`src/rtl/dsp_addr_ctrl_pkg.sv`:
```
// Shared definitions for the BRAM0 read / BRAM1 write address sequencer.
package dsp_addr_ctrl_pkg;

  // Default BRAM address width.
  localparam int ADDR_WIDTH_DEF = 5;
  // Default number of delay-line stages between the sequencer and the BRAM1 write port.
  localparam int PIPE_DEPTH_DEF = 4;

  // Sequencer states, 2-bit encoding.
  typedef enum logic [1:0] {
    ST_IDLE  = 2'd0,
    ST_READ  = 2'd1,
    ST_DRAIN = 2'd2,
    ST_DONE  = 2'd3
  } state_e;

endpackage

```
`src/rtl/dsp_addr_ctrl.sv`:
```
// Address sequencer: streams BRAM0 read addresses, produces the BRAM1 write
// strobe/address one cycle later (BRAM0 read latency), waits for the external
// write delay line to drain and then pulses done.
module dsp_addr_ctrl
  import dsp_addr_ctrl_pkg::*;
#(
  parameter int ADDR_WIDTH = ADDR_WIDTH_DEF,
  parameter int PIPE_DEPTH = PIPE_DEPTH_DEF
) (
  input  logic                  clk_i,
  input  logic                  rst_i,
  input  logic                  start_i,
  input  logic                  stall_i,
  input  logic [ADDR_WIDTH:0]   len_i,
  output logic                  bram0_en_o,
  output logic [ADDR_WIDTH-1:0] bram0_r_addr_o,
  output logic                  bram1_web_o,
  output logic [ADDR_WIDTH-1:0] bram1_w_addr_o,
  output logic                  busy_o,
  output logic                  done_o
);

  // Counter one bit wider than the address so a full 2^ADDR_WIDTH transfer never wraps.
  localparam int CW = ADDR_WIDTH + 1;
  // Drain counter must hold 0..PIPE_DEPTH.
  localparam int DW = $clog2(PIPE_DEPTH + 2);

  state_e                state_q, state_d;
  logic [CW-1:0]         rd_cnt_q, rd_cnt_d;
  logic [CW-1:0]         len_q, len_d;
  logic [DW-1:0]         drain_q, drain_d;
  logic                  en_q, en_d;
  logic [ADDR_WIDTH-1:0] raddr_q, raddr_d;
  logic                  web_q, web_d;
  logic [ADDR_WIDTH-1:0] waddr_q, waddr_d;
  logic                  busy_q, busy_d;
  logic                  done_q, done_d;

  // Next-state, counter and output computation.
  always_comb begin
    state_d  = state_q;
    rd_cnt_d = rd_cnt_q;
    len_d    = len_q;
    drain_d  = drain_q;
    en_d     = 1'b0;
    raddr_d  = raddr_q;
    // Alignment register: the write pair trails the read pair by the BRAM0 latency.
    // raddr holds during bubbles, so waddr also holds whenever web is low.
    web_d    = en_q;
    waddr_d  = raddr_q;
    done_d   = (state_q == ST_DONE);

    case (state_q)
      ST_IDLE: begin
        if (start_i) begin
          if (len_i != {CW{1'b0}}) begin
            len_d    = len_i;
            rd_cnt_d = {CW{1'b0}};
            state_d  = ST_READ;
          end else begin
            state_d  = ST_DONE;
          end
        end else begin
          state_d = ST_IDLE;
        end
      end
      ST_READ: begin
        if (!stall_i) begin
          en_d     = 1'b1;
          raddr_d  = rd_cnt_q[ADDR_WIDTH-1:0];
          rd_cnt_d = rd_cnt_q + CW'(1);
          if (rd_cnt_q == (len_q - CW'(1))) begin
            drain_d = {DW{1'b0}};
            state_d = ST_DRAIN;
          end else begin
            state_d = ST_READ;
          end
        end else begin
          en_d = 1'b0;
        end
      end
      ST_DRAIN: begin
        // One cycle for the alignment register plus PIPE_DEPTH for the delay line.
        if (drain_q == DW'(PIPE_DEPTH)) begin
          drain_d = {DW{1'b0}};
          state_d = ST_DONE;
        end else begin
          drain_d = drain_q + DW'(1);
        end
      end
      ST_DONE: begin
        state_d = ST_IDLE;
      end
      default: begin
        state_d = ST_IDLE;
      end
    endcase

    // Busy tracks the state being entered so it rises right after the start edge
    // and is already low in the done_o cycle.
    busy_d = (state_d != ST_IDLE);
  end

  // State, counters and registered outputs; reset aborts any transfer at once.
  always_ff @(posedge clk_i or posedge rst_i) begin
    if (rst_i) begin
      state_q  <= ST_IDLE;
      rd_cnt_q <= {CW{1'b0}};
      len_q    <= {CW{1'b0}};
      drain_q  <= {DW{1'b0}};
      en_q     <= 1'b0;
      raddr_q  <= {ADDR_WIDTH{1'b0}};
      web_q    <= 1'b0;
      waddr_q  <= {ADDR_WIDTH{1'b0}};
      busy_q   <= 1'b0;
      done_q   <= 1'b0;
    end else begin
      state_q  <= state_d;
      rd_cnt_q <= rd_cnt_d;
      len_q    <= len_d;
      drain_q  <= drain_d;
      en_q     <= en_d;
      raddr_q  <= raddr_d;
      web_q    <= web_d;
      waddr_q  <= waddr_d;
      busy_q   <= busy_d;
      done_q   <= done_d;
    end
  end

  assign bram0_en_o     = en_q;
  assign bram0_r_addr_o = raddr_q;
  assign bram1_web_o    = web_q;
  assign bram1_w_addr_o = waddr_q;
  assign busy_o         = busy_q;
  assign done_o         = done_q;

endmodule

```
`config.mk`:
```
export PLATFORM = asap7
export DESIGN_NAME = dsp_addr_ctrl
export DESIGN_NICKNAME = d
export VERILOG_FILES = /design/src/rtl/dsp_addr_ctrl_pkg.sv /design/src/rtl/dsp_addr_ctrl.sv
export SDC_FILE = /design/constraint.sdc
export NUM_CORES = 1
export LEC_CHECK = 0
export BUFFER_PORTS_ARGS = -buffer_cell BUFx4_ASAP7_75t_R
export CORE_MARGIN = 1
export CORE_UTILIZATION = 48
export CORNER = BC
export CTS_BUF_LIST = BUFx16f_ASAP7_75t_R
export CTS_CLUSTER_SIZE = 14
export DETAILED_ROUTE_END_ITERATION = 8
export GPL_ROUTABILITY_DRIVEN = 0
export PLACE_DENSITY = 0.75
export SLEW_MARGIN = 20
export SYNTH_ARGS = -nofsm -noshare
export SYNTH_HDL_FRONTEND = slang
export SYNTH_SLANG_ARGS = --single-unit
```
`constraint.sdc`:
```
# times in ps, capacitances in fF
create_clock -name clk_i -period 200 [get_ports clk_i]
set_input_delay 20 -clock clk_i [delete_from_list [all_inputs] [get_ports clk_i]]
set_output_delay 20 -clock clk_i [all_outputs]
set_load 10 [all_outputs]
```
Yosys cells after proc, flatten, opt, wreduce, memory -nomap -nowiden
Cells that the tools add are included.

Bits of input ports: 10. Bits in registers: 31.

Bitwise operators: 1. Add/subtract/negate cells: 3. Eq/ne operators: 9. Reduce and logical (&&, ||, !) cells: 9. Multiplexer cells: 16.

Operators with widths (count): $mux 6 (3); $pmux 6 s2 (1); $mux 2 (5); $mux 3 (3); $ne 2x2->1 const B (4); $pmux 2 s4 (1); $add 6x1->6 const B (1); $eq 6x6->1 (1); $pmux 3 s2 (1); $reduce_and 3->1 (2); $reduce_bool 2->1 (3); $reduce_bool 6->1 (1); $sub 6x1->6 const B (1); $eq 2x2->1 const B (2); $reduce_and 4->1 (1); $add 3x1->3 const B (1); $eq 3x3->1 const B (1); $eq 2x1->1 const B (1); $logic_not 2->1 (1); $mux 1 (2); $reduce_and 2->1 (1); $not 1->1 (1).

Depth between registers and ports, before layout
Gate-level depths: netlist of the first run.

Depth after elaboration: 6. Mapped depth: 6.

Worst setup path after synthesis of the first run
No wires, ideal clock.

Kind: reg2reg. Start point: reg len_q[1]. End point: reg drain_q[1]. Slack: 7.9 ps. Arrival time: 186.4 ps. Data required time: 194.3 ps. Cell stages (with the launch flop): 6. Setup time: 5.7 ps. Period minus slack after synthesis: 192.1 ps. Cells stage by stage: DFFASRHQNx1 -> AND4x1 -> XNOR2x2 -> OA211x2 -> OR4x1 -> AO32x1.

Word-level cells in the longest chain between the ends: 4.

RTL lines: start, declared (line dsp_addr_ctrl.sv:30) `logic [CW-1:0] len_q, len_d;`; start signal, assigned (line dsp_addr_ctrl.sv:109) `len_q <= {CW{1'b0}};`; start signal, assigned (line dsp_addr_ctrl.sv:120) `len_q <= len_d;`; $sub 6x1->6 (line dsp_addr_ctrl.sv:72) `if (rd_cnt_q == (len_q - CW'(1))) begin`; $eq 6x6->1 (line dsp_addr_ctrl.sv:72); $ne 2x2->1 (no source line); $reduce_and 3->1 (no source line); end signal, assigned (line dsp_addr_ctrl.sv:110) `drain_q <= {DW{1'b0}};`; end signal, assigned (line dsp_addr_ctrl.sv:121) `drain_q <= drain_d;`; end, declared (line dsp_addr_ctrl.sv:31) `logic [DW-1:0] drain_q, drain_d;`.

No other way between the ends. A chain may end at the register's enable or synchronous reset.

Final worst setup path of the first run
Start point: reg len_q[2]. End point: reg drain_q[1].

The elaborated chain is that of the path after synthesis.

==> qor.yml, run 1 <==
yosys:
  ys_warn_count: 1
  ys_ff_latch: 31
  synthTopCellsByArea: "DFFASRHQNx1, INVx1, NAND2x1"
  synth.largest_area_cell: "DFFASRHQNx1"
  syn_avg_cell_area_um2: 0.153
  syn_area_um2: 21.9
  synthCells: 143
  yosysTopAreaCellShare: 0.537
  synth_cell_type_count: 24
  ys_seq_area_frac: 0.537
cts:
  cts_resized: 0
  cts_inserted_buffers: 5
  post_cts.repair.setup_buffers: 0
  cts_tree: "done"
  clkLatencyLatePin_ps: 31
  h-tree-depth: 2
  root_buffer: "BUFx16f"
  cts_buffer_depth: 2
  cts.clk_slew.worst_paths_ps: 7
  clock-sinks: 31
  cts_hold_buf: 0
drt:
  num_vias: 1448
  wl_per_cell_um: 1.35
  drc: 0
  drt_iter0_drc: 13
  ant_nets: 0
  firstDrtPassIters: 2
  avgViaCountPerCell: 5.59
  drt_wl_total_um: 350
worst_hold_path:
  holdCritStartpoint: "len_i[2]"
  min_to: "len_q[2]"
  holdPathStages: 2
  min_path_type: "input port to flop"
place:
  dp_cells: 251
  port_buffers: 23
  dp_hpwl_um: 264
cells_and_area:
  nets: 221
  syn_to_final_growth_pct: 34.3
  drive_gt1_frac: 0.360
  register_area_um2: 11.8
  postLayoutCoreUtil: 0.677
  stdcell_count: 259
  n_antenna_cell: 0
  multiInputGateArea_um2: 8.84
  n_fill_cell: 230
timing:
  rsz0062_at_grt: "no"
  hold_viol: 0
  finalSetupViolations: 0
  fin_crit_sh: 0.960
  setup_tns_ps: 0
  period_needed_ps: 192
  maxSlewHeadroom: 0.756
  fmax_mhz: 5210
  final.setup_skew_ps: 1.78
  tightest_slew_ps: 77.9
  drv_slew: 0
critical_path:
  slowest_stage: "DFFASRHQNx1"
  worst_setup_path_start_kind: "flop"
  cp.required_ps: 225
  criticalPathCategory: "flop to flop"
  cp_cell_sequence: "AND4x1 -> XNOR2x2 -> OA211x2 -> OR4x1 -> AO32x1"
  reg2reg_depth: 5
  crit_family: "simple AND/OR/NAND/NOR gates"
  cpPeakStageDelay_ps: 48
  critical_path.reg2reg.endpoint: "drain_q[1]"
  crit_path_end_kind: "flop"
  cp.arrival_ps: 217
  rrSetupSlack_ps: 8
  r2r-start: "len_q[2]"
  critPathMaxFanout: 4
  cp.buffers_inverters: 0
status:
  status: "finished, final reports clean"
power_and_ir_drop:
  ir_drop_mv: 10.1
  power_density_nw_per_um2: 50600
  p_leak_nw: 15.2
floorplanning:
  initial_core_util: 0.504
  die_x_um: 8.75
  core_um2: 43.4
  num_rows: 24
  chipHeight_um: 8.75
  ios: 24
  dieArea_um2: 76.6
grt:
  grt_pass1_vias: 1429
  grt_pass1_wl_um: 607
  grt_max_degree: 32
  grt_overflow: 0
  grt_util_all_layers: 0.0619
job:
  maxCapViolations: 0
-- synth_stat cells --
library cell / instances
NOR2x1: 5
OAI21x1: 2
BUFx2: 2
AND4x1: 2
AND2x2: 7
NAND2x1: 12
NAND3x1: 1
AND5x1: 1
INVx1: 25
TIEHIx1: 1
AOI21x1: 3
DFFASRHQNx1: 31
OR2x2: 5
AO31x2: 1
OR3x1: 4
AND3x1: 5
AO21x1: 6
OA211x2: 3
NAND2x2: 1
XNOR2x2: 4
XOR2x2: 5
AO32x1: 1
OA21x2: 10
OR4x1: 6
-- routing by layer --
layer,GRT usage,vias to the layer above,wire (µm)
M7,0,-,0
M6,0,0,0
M5,0.0180,0,9
M4,0.0284,12,25
M3,0.133,60,186
M2,0.122,811,128
M1,-,565,-
-- power by group --
group	switching [mW]	internal, mW
Sequential	0.0840	0.370
Combinational	0.375	0.327
Clock	0.0994	0.230
Total	0.558	0.927
-- worst max-delay path by stage --
stage | from | endpoint | slack (ps) | depth (start not counted)
detailed placement | len_q[5] | drain_q[1] | 9 | 5
CTS | len_q[5] | drain_q[1] | 5 | 5
global placement | len_q[5] | drain_q[1] | 14 | 5
finish | len_q[2] | drain_q[1] | 8 | 5
global route | rd_cnt_q[5] | drain_q[1] | 2 | 5
floorplan | len_q[1] | drain_q[1] | 8 | 5
-- layout make-up --
class,count,area share
sequential,31,0.400
tie,31,0.0462
timing repair buffer,33,0.110
tap,48,0.0476
multi-input combinational,84,0.301
clock buffer,5,0.0546
inverter,25,0.0372
clock inverter,2,0.00397
-- metrics by stage --
stage / power (mW) / cell area (µm²) / hold WS, ps / worst slack (ps)
after floorplan: 0.993 / 23.2 / 24.9 / 7.93
after global placement: 1.14 / 27.6 / 33.2 / 13.7
after detailed placement: 1.15 / 27.6 / 33.8 / 9.43
after CTS: 1.49 / 29.3 / 9.68 / 5.45
after global routing: 1.53 / 29.4 / 8.92 / 2.22
final: 1.49 / 29.4 / 9.83 / 8.01
-- cells by family after synthesis --
family / after synthesis / synth area share
compound gates: 26 / 0.129
other cells: 1 / 0.00200
buf+inv: 27 / 0.0567
xor+xnor: 9 / 0.0660
flops: 31 / 0.537
simple gates: 49 / 0.209
-- worst register-to-register path, stage delays in order (launching register included) --
cell and delay (ps):
DFFASRHQNx1 48, AND4x1 29, XNOR2x2 26, OA211x2 23, OR4x1 34, AO32x1 27
-- layout by cell type, fill, tap and decap left out, drive strengths merged --
master,instances
BUF,38
DFFASRHQN,31
TIEHI,31
INV,27
NAND2,13
OA21,10
AND2,7
OR4,6
AO21,6
AND3,5
OR2,5
XOR2,5
NOR2,5
OR3,4
XNOR2,4
AOI21,3
OA211,3
OAI21,2
AND4,2
AND5,1
NAND3,1
AO31,1
AO32,1
-- sequential cells by signal, summed over array words and instances (netlist names) --
register        cells
len_q               6
bram1_web_o         1
bram1_w_addr_o      5
rd_cnt_q            6
bram0_r_addr_o      5
drain_q             3
state_q             2
bram0_en_o          1
busy_o              1
done_o              1
(Power assumes the default switching activity.)
==> run 2: changes to the inputs <==
--- a/config.mk
+++ b/config.mk
@@ -13,7 +13,7 @@
 export CTS_CLUSTER_SIZE = 14
 export DETAILED_ROUTE_END_ITERATION = 8
 export GPL_ROUTABILITY_DRIVEN = 0
-export PLACE_DENSITY = 0.75
+export PLACE_DENSITY = 0.72
 export SLEW_MARGIN = 20
 export SYNTH_ARGS = -nofsm -noshare
 export SYNTH_HDL_FRONTEND = slang
==> constraint.sdc (replaced) <==
# times in ps, capacitances in fF
create_clock -name clk_i -period 227 [get_ports clk_i]
set_input_delay 22.7 -clock clk_i [delete_from_list [all_inputs] [get_ports clk_i]]
set_output_delay 22.7 -clock clk_i [all_outputs]
set_load 10 [all_outputs]
==> run 2 against run 1 <==
Sequential share of layout area up 0.98 points. First-iteration DRC count down 7.7%. Final cell count down 3.1%. Die area unchanged. Worst setup slack better by 17 ps. Clock skew up 0.21 ps. Critical path type unchanged. Critical endpoint unchanged. Clock-buffer cell count unchanged. Largest power group unchanged. Total power down 14%. Final area down 2.4%. Hold slack better by 2.4 ps. Wire length down 3.1%.
==> qor.yml, run 2 (synthesis results as in run 1) <==
status:
  status: "finished, final reports clean"
cts:
  cts_hold_buf: 0
  cts_resized: 0
  h-tree-depth: 2
  post_cts.repair.setup_buffers: 0
  cts_inserted_buffers: 5
  cts_buffer_depth: 2
  clkLatencyLatePin_ps: 31
  cts_tree: "done"
  root_buffer: "BUFx16f"
  clock-sinks: 31
  cts.clk_slew.worst_paths_ps: 8
timing:
  tightest_slew_ps: 91.6
  final.setup_skew_ps: 1.99
  whs_ps: 12.2
  fmax_mhz: 4960
  maxSlewHeadroom: 0.714
  period_needed_ps: 202
  setup_tns_ps: 0
  finalSetupViolations: 0
  drv_slew: 0
  fin_crit_sh: 0.888
  hold_viol: 0
  rsz0062_at_grt: "no"
worst_hold_path:
  holdCritStartpoint: "len_i[4]"
  min_path_type: "input port to flop"
  min_to: "len_q[4]"
  holdPathStages: 2
place:
  placed_area_um2: 27.0
  port_buffers: 23
  dp_cells: 244
  dp_hpwl_um: 271
drt:
  wl_per_cell_um: 1.35
  firstDrtPassIters: 3
  wl_m3_um: 176
  drt_wl_total_um: 339
  ant_nets: 0
  m4WireLength_um: 29
  drc: 0
  drt_iter0_drc: 12
  avgViaCountPerCell: 5.44
  num_vias: 1366
  m2Wirelength_um: 120
critical_path:
  cp.buffers_inverters: 0
  r2r-start: "len_q[1]"
  reg2reg_depth: 5
  cp.arrival_ps: 228
  cpPeakStageDelay_ps: 57
  critical_path.reg2reg.endpoint: "drain_q[1]"
  critPathMaxFanout: 7
  rrSetupSlack_ps: 25
  worst_setup_path_start_kind: "flop"
  cp.required_ps: 253
  crit_family: "simple AND/OR/NAND/NOR gates"
  criticalPathCategory: "flop to flop"
  crit_path_end_kind: "flop"
  cp_cell_sequence: "AND4x1 -> XNOR2x2 -> OA211x2 -> OR4x1 -> AO32x1"
  slowest_stage: "DFFASRHQNx1"
job:
  maxCapViolations: 0
floorplanning:
  dieArea_um2: 76.6
  chipHeight_um: 8.75
  die_x_um: 8.75
  initial_core_util: 0.504
  core_um2: 43.4
  num_rows: 24
  ios: 24
cells_and_area:
  drive_gt1_frac: 0.335
  stdcell_count: 251
  most-common-layout-cells: "DFFASRHQNx1, TIEHIx1, INVx1"
  syn_to_final_growth_pct: 31.1
  nets: 213
  top_regs: "len_q (6), rd_cnt_q (6)"
  n_antenna_cell: 0
  fin_area_um2: 28.7
power_and_ir_drop:
  p_leak_nw: 14.6
  ir_drop_mv: 8.40
  power_density_nw_per_um2: 44500
grt:
  grt_overflow: 0
  grt_max_degree: 18
  grt_pass1_wl_um: 585
  grt_util_all_layers: 0.0603
  grt_pass1_vias: 1357
[run 2: area by class of cell]
type	count	area, µm²
clock inverters	2	0.117
repair buffers	25	2.52
flip-flops and latches	31	11.8
clock buffers	5	1.60
multi-input cells	84	8.84
well taps	48	1.40
fillers	232	14.7
tie cells	31	1.36
inverters	25	1.09
[run 2: per-stage QoR]
step                      worst slack (ps)  power, mW  utilization
after floorplan                       34.9      0.875            -
after global placement                31.3      0.980        0.621
after detailed placement              27.4      0.989        0.621
after CTS                             26.2       1.28        0.661
after global routing                  21.4       1.31        0.661
final                                 25.3       1.28        0.661
[run 2: worst max path at each step]
stage / cells past startpoint / startpoint / end
CTS: 5 / len_q[1] / drain_q[1]
detailed placement: 5 / len_q[1] / drain_q[1]
finish: 5 / len_q[1] / drain_q[1]
global placement: 5 / len_q[1] / drain_q[1]
global route: 5 / len_q[1] / drain_q[1]
floorplan: 5 / len_q[1] / drain_q[1]
[run 2: power breakdown]
group	leakage [nW]	total (mW)	switching, mW	internal, mW
Clock	1.70	0.291	0.0889	0.203
Combinational	9.29	0.566	0.304	0.262
Sequential	3.60	0.418	0.0913	0.326
Total	14.6	1.28	0.484	0.791
[run 2: routing by layer]
layer	global-route usage	share of wire	up-vias
M2	0.120	0.35	744
M7	0	0	-
M4	0.0273	0.086	14
M5	0.0253	0.035	0
M6	0	0	0
M3	0.123	0.52	59
M1	-	-	549
==> run 3: changes to the inputs <==
--- a/config.mk
+++ b/config.mk
@@ -6,6 +6,7 @@
 export NUM_CORES = 1
 export LEC_CHECK = 0
 export BUFFER_PORTS_ARGS = -buffer_cell BUFx4_ASAP7_75t_R
+export CORE_ASPECT_RATIO = 1.1
 export CORE_MARGIN = 1
 export CORE_UTILIZATION = 48
 export CORNER = BC
==> run 3 against run 2 <==
Die area about the same. Combinational power about the same. Register-to-register slack about the same. Via count up 0.51%. Fmax about the same. Final cell count up 0.80%. Clock power about the same. Clock skew about the same. Hold slack better by 0.47 ps. Highest routed layer unchanged.
==> qor.yml, run 3 (synthesis results as in run 1) <==
timing:
  setup_tns_ps: 0
  rsz0062_at_grt: "no"
  tightest_slew_ps: 92.3
  fmax_mhz: 4960
  drv_slew: 0
  period_needed_ps: 202
  final.setup_skew_ps: 1.95
  hold_viol: 0
  maxSlewHeadroom: 0.712
  finalSetupViolations: 0
  fin_crit_sh: 0.889
cts:
  cts_buffer_depth: 2
  cts_tree: "done"
  h-tree-depth: 2
  cts_inserted_buffers: 5
  root_buffer: "BUFx16f"
  clock-sinks: 31
  post_cts.repair.setup_buffers: 0
  cts_resized: 0
  cts.clk_slew.worst_paths_ps: 8
  clkLatencyLatePin_ps: 31
  cts_hold_buf: 0
cells_and_area:
  syn_to_final_growth_pct: 31.4
  stdcell_count: 253
  n_antenna_cell: 0
  drive_gt1_frac: 0.335
  fin_area_um2: 28.7
  most-common-layout-cells: "DFFASRHQNx1, TIEHIx1, INVx1"
  nets: 213
  top_regs: "len_q (6), rd_cnt_q (6)"
drt:
  firstDrtPassIters: 2
  drc: 0
  drt_wl_total_um: 330
  avgViaCountPerCell: 5.43
  ant_nets: 0
  wl_per_cell_um: 1.30
  num_vias: 1373
  drt_iter0_drc: 20
power_and_ir_drop:
  power.share.combinational: 0.445
  p_switching_uw: 482
  power_density_nw_per_um2: 44300
  p_int_uw: 791
  seqPwrFrac: 0.327
  clock_power_share: 0.228
  finalPower_mw: 1.27
  p_leak_nw: 14.6
  swShare: 0.379
  ir_drop_mv: 7.31
place:
  port_buffers: 23
  dp_cells: 246
  dp_hpwl_um: 268
  placed_area_um2: 27.0
critical_path:
  cp.arrival_ps: 227
  criticalPathCategory: "flop to flop"
  worst_setup_path_start_kind: "flop"
  cp.required_ps: 252
  critPathMaxFanout: 7
  cp-startpoint: "len_q[1]"
  crit_path_end_kind: "flop"
  r2r-start: "len_q[1]"
  cp_cell_sequence: "AND4x1 -> XNOR2x2 -> OA211x2 -> OR4x1 -> AO32x1"
  cpPeakStageDelay_ps: 57
  slowest_stage: "DFFASRHQNx1"
  reg2reg_depth: 5
job:
  maxCapViolations: 0
floorplanning:
  ios: 24
  die_x_um: 8.44
  chipHeight_um: 9.08
  num_rows: 25
  dieArea_um2: 76.6
  core_um2: 43.0
  initial_core_util: 0.508
grt:
  grt_util_all_layers: 0.0616
  grt_pass1_wl_um: 584
  grt_pass1_vias: 1380
  grt_max_degree: 18
  grt_overflow: 0
worst_hold_path:
  holdPathStages: 2
  min_path_type: "input port to flop"
  holdCritStartpoint: "len_i[0]"
status:
  status: "finished, final reports clean"
[run 3: cell counts in the layout (fill, tap and decap cells not counted)]
Identical to the previous run, type by type.
[run 3: layer usage]
metal  up-vias  track usage  wire [µm]
M4          12       0.0318         32
M7           -            0          0
M3          53        0.126        173
M6           0            0          0
M1         549            -          -
M5           0       0.0275         10
M2         759        0.118        113
[run 3: layout make-up]
type	instances	area (µm²)
clock buffers	5	1.60
clock inverters	2	0.117
fillers	245	14.3
inverters	25	1.09
multi-input cells	84	8.84
flip-flops and latches	31	11.8
well taps	50	1.46
tie cells	31	1.36
repair buffers	25	2.52
[run 3: power groups by stage]
stage               registers (mW)  clock network, mW  logic [mW]
finish                       0.417              0.290       0.566
CTS                          0.418              0.293       0.570
floorplan                    0.409                  0       0.466
detailed placement           0.421                  0       0.569
global placement             0.417                  0       0.563
global route                 0.424              0.300       0.587
[run 3: final timing paths]
kind / endpoint / slack, ps
min reg2reg: bram1_web_o / 34
max reg2reg: drain_q[1] / 25
min: len_q[0] / 13
min in group asynchronous: done_o / 18
max: drain_q[1] / 25
max in group asynchronous: rd_cnt_q[4] / 149
[run 3: worst max-delay path, delay by kind of cell, from the launching register on]
kind / cells / cell delay (ps)
compound gates: 2 / 49
xor+xnor: 1 / 26
flops: 1 / 57
simple gates: 2 / 65
[run 3: metrics by stage]
stage | setup WS [ps] | hold slack [ps] | utilization
floorplan | 34.9 | 27.6 | -
global placement | 31.2 | 33.2 | 0.628
detailed placement | 28.4 | 33.7 | 0.628
CTS | 25.7 | 11.7 | 0.668
global route | 21.6 | 11.2 | 0.668
finish | 25.2 | 12.7 | 0.668
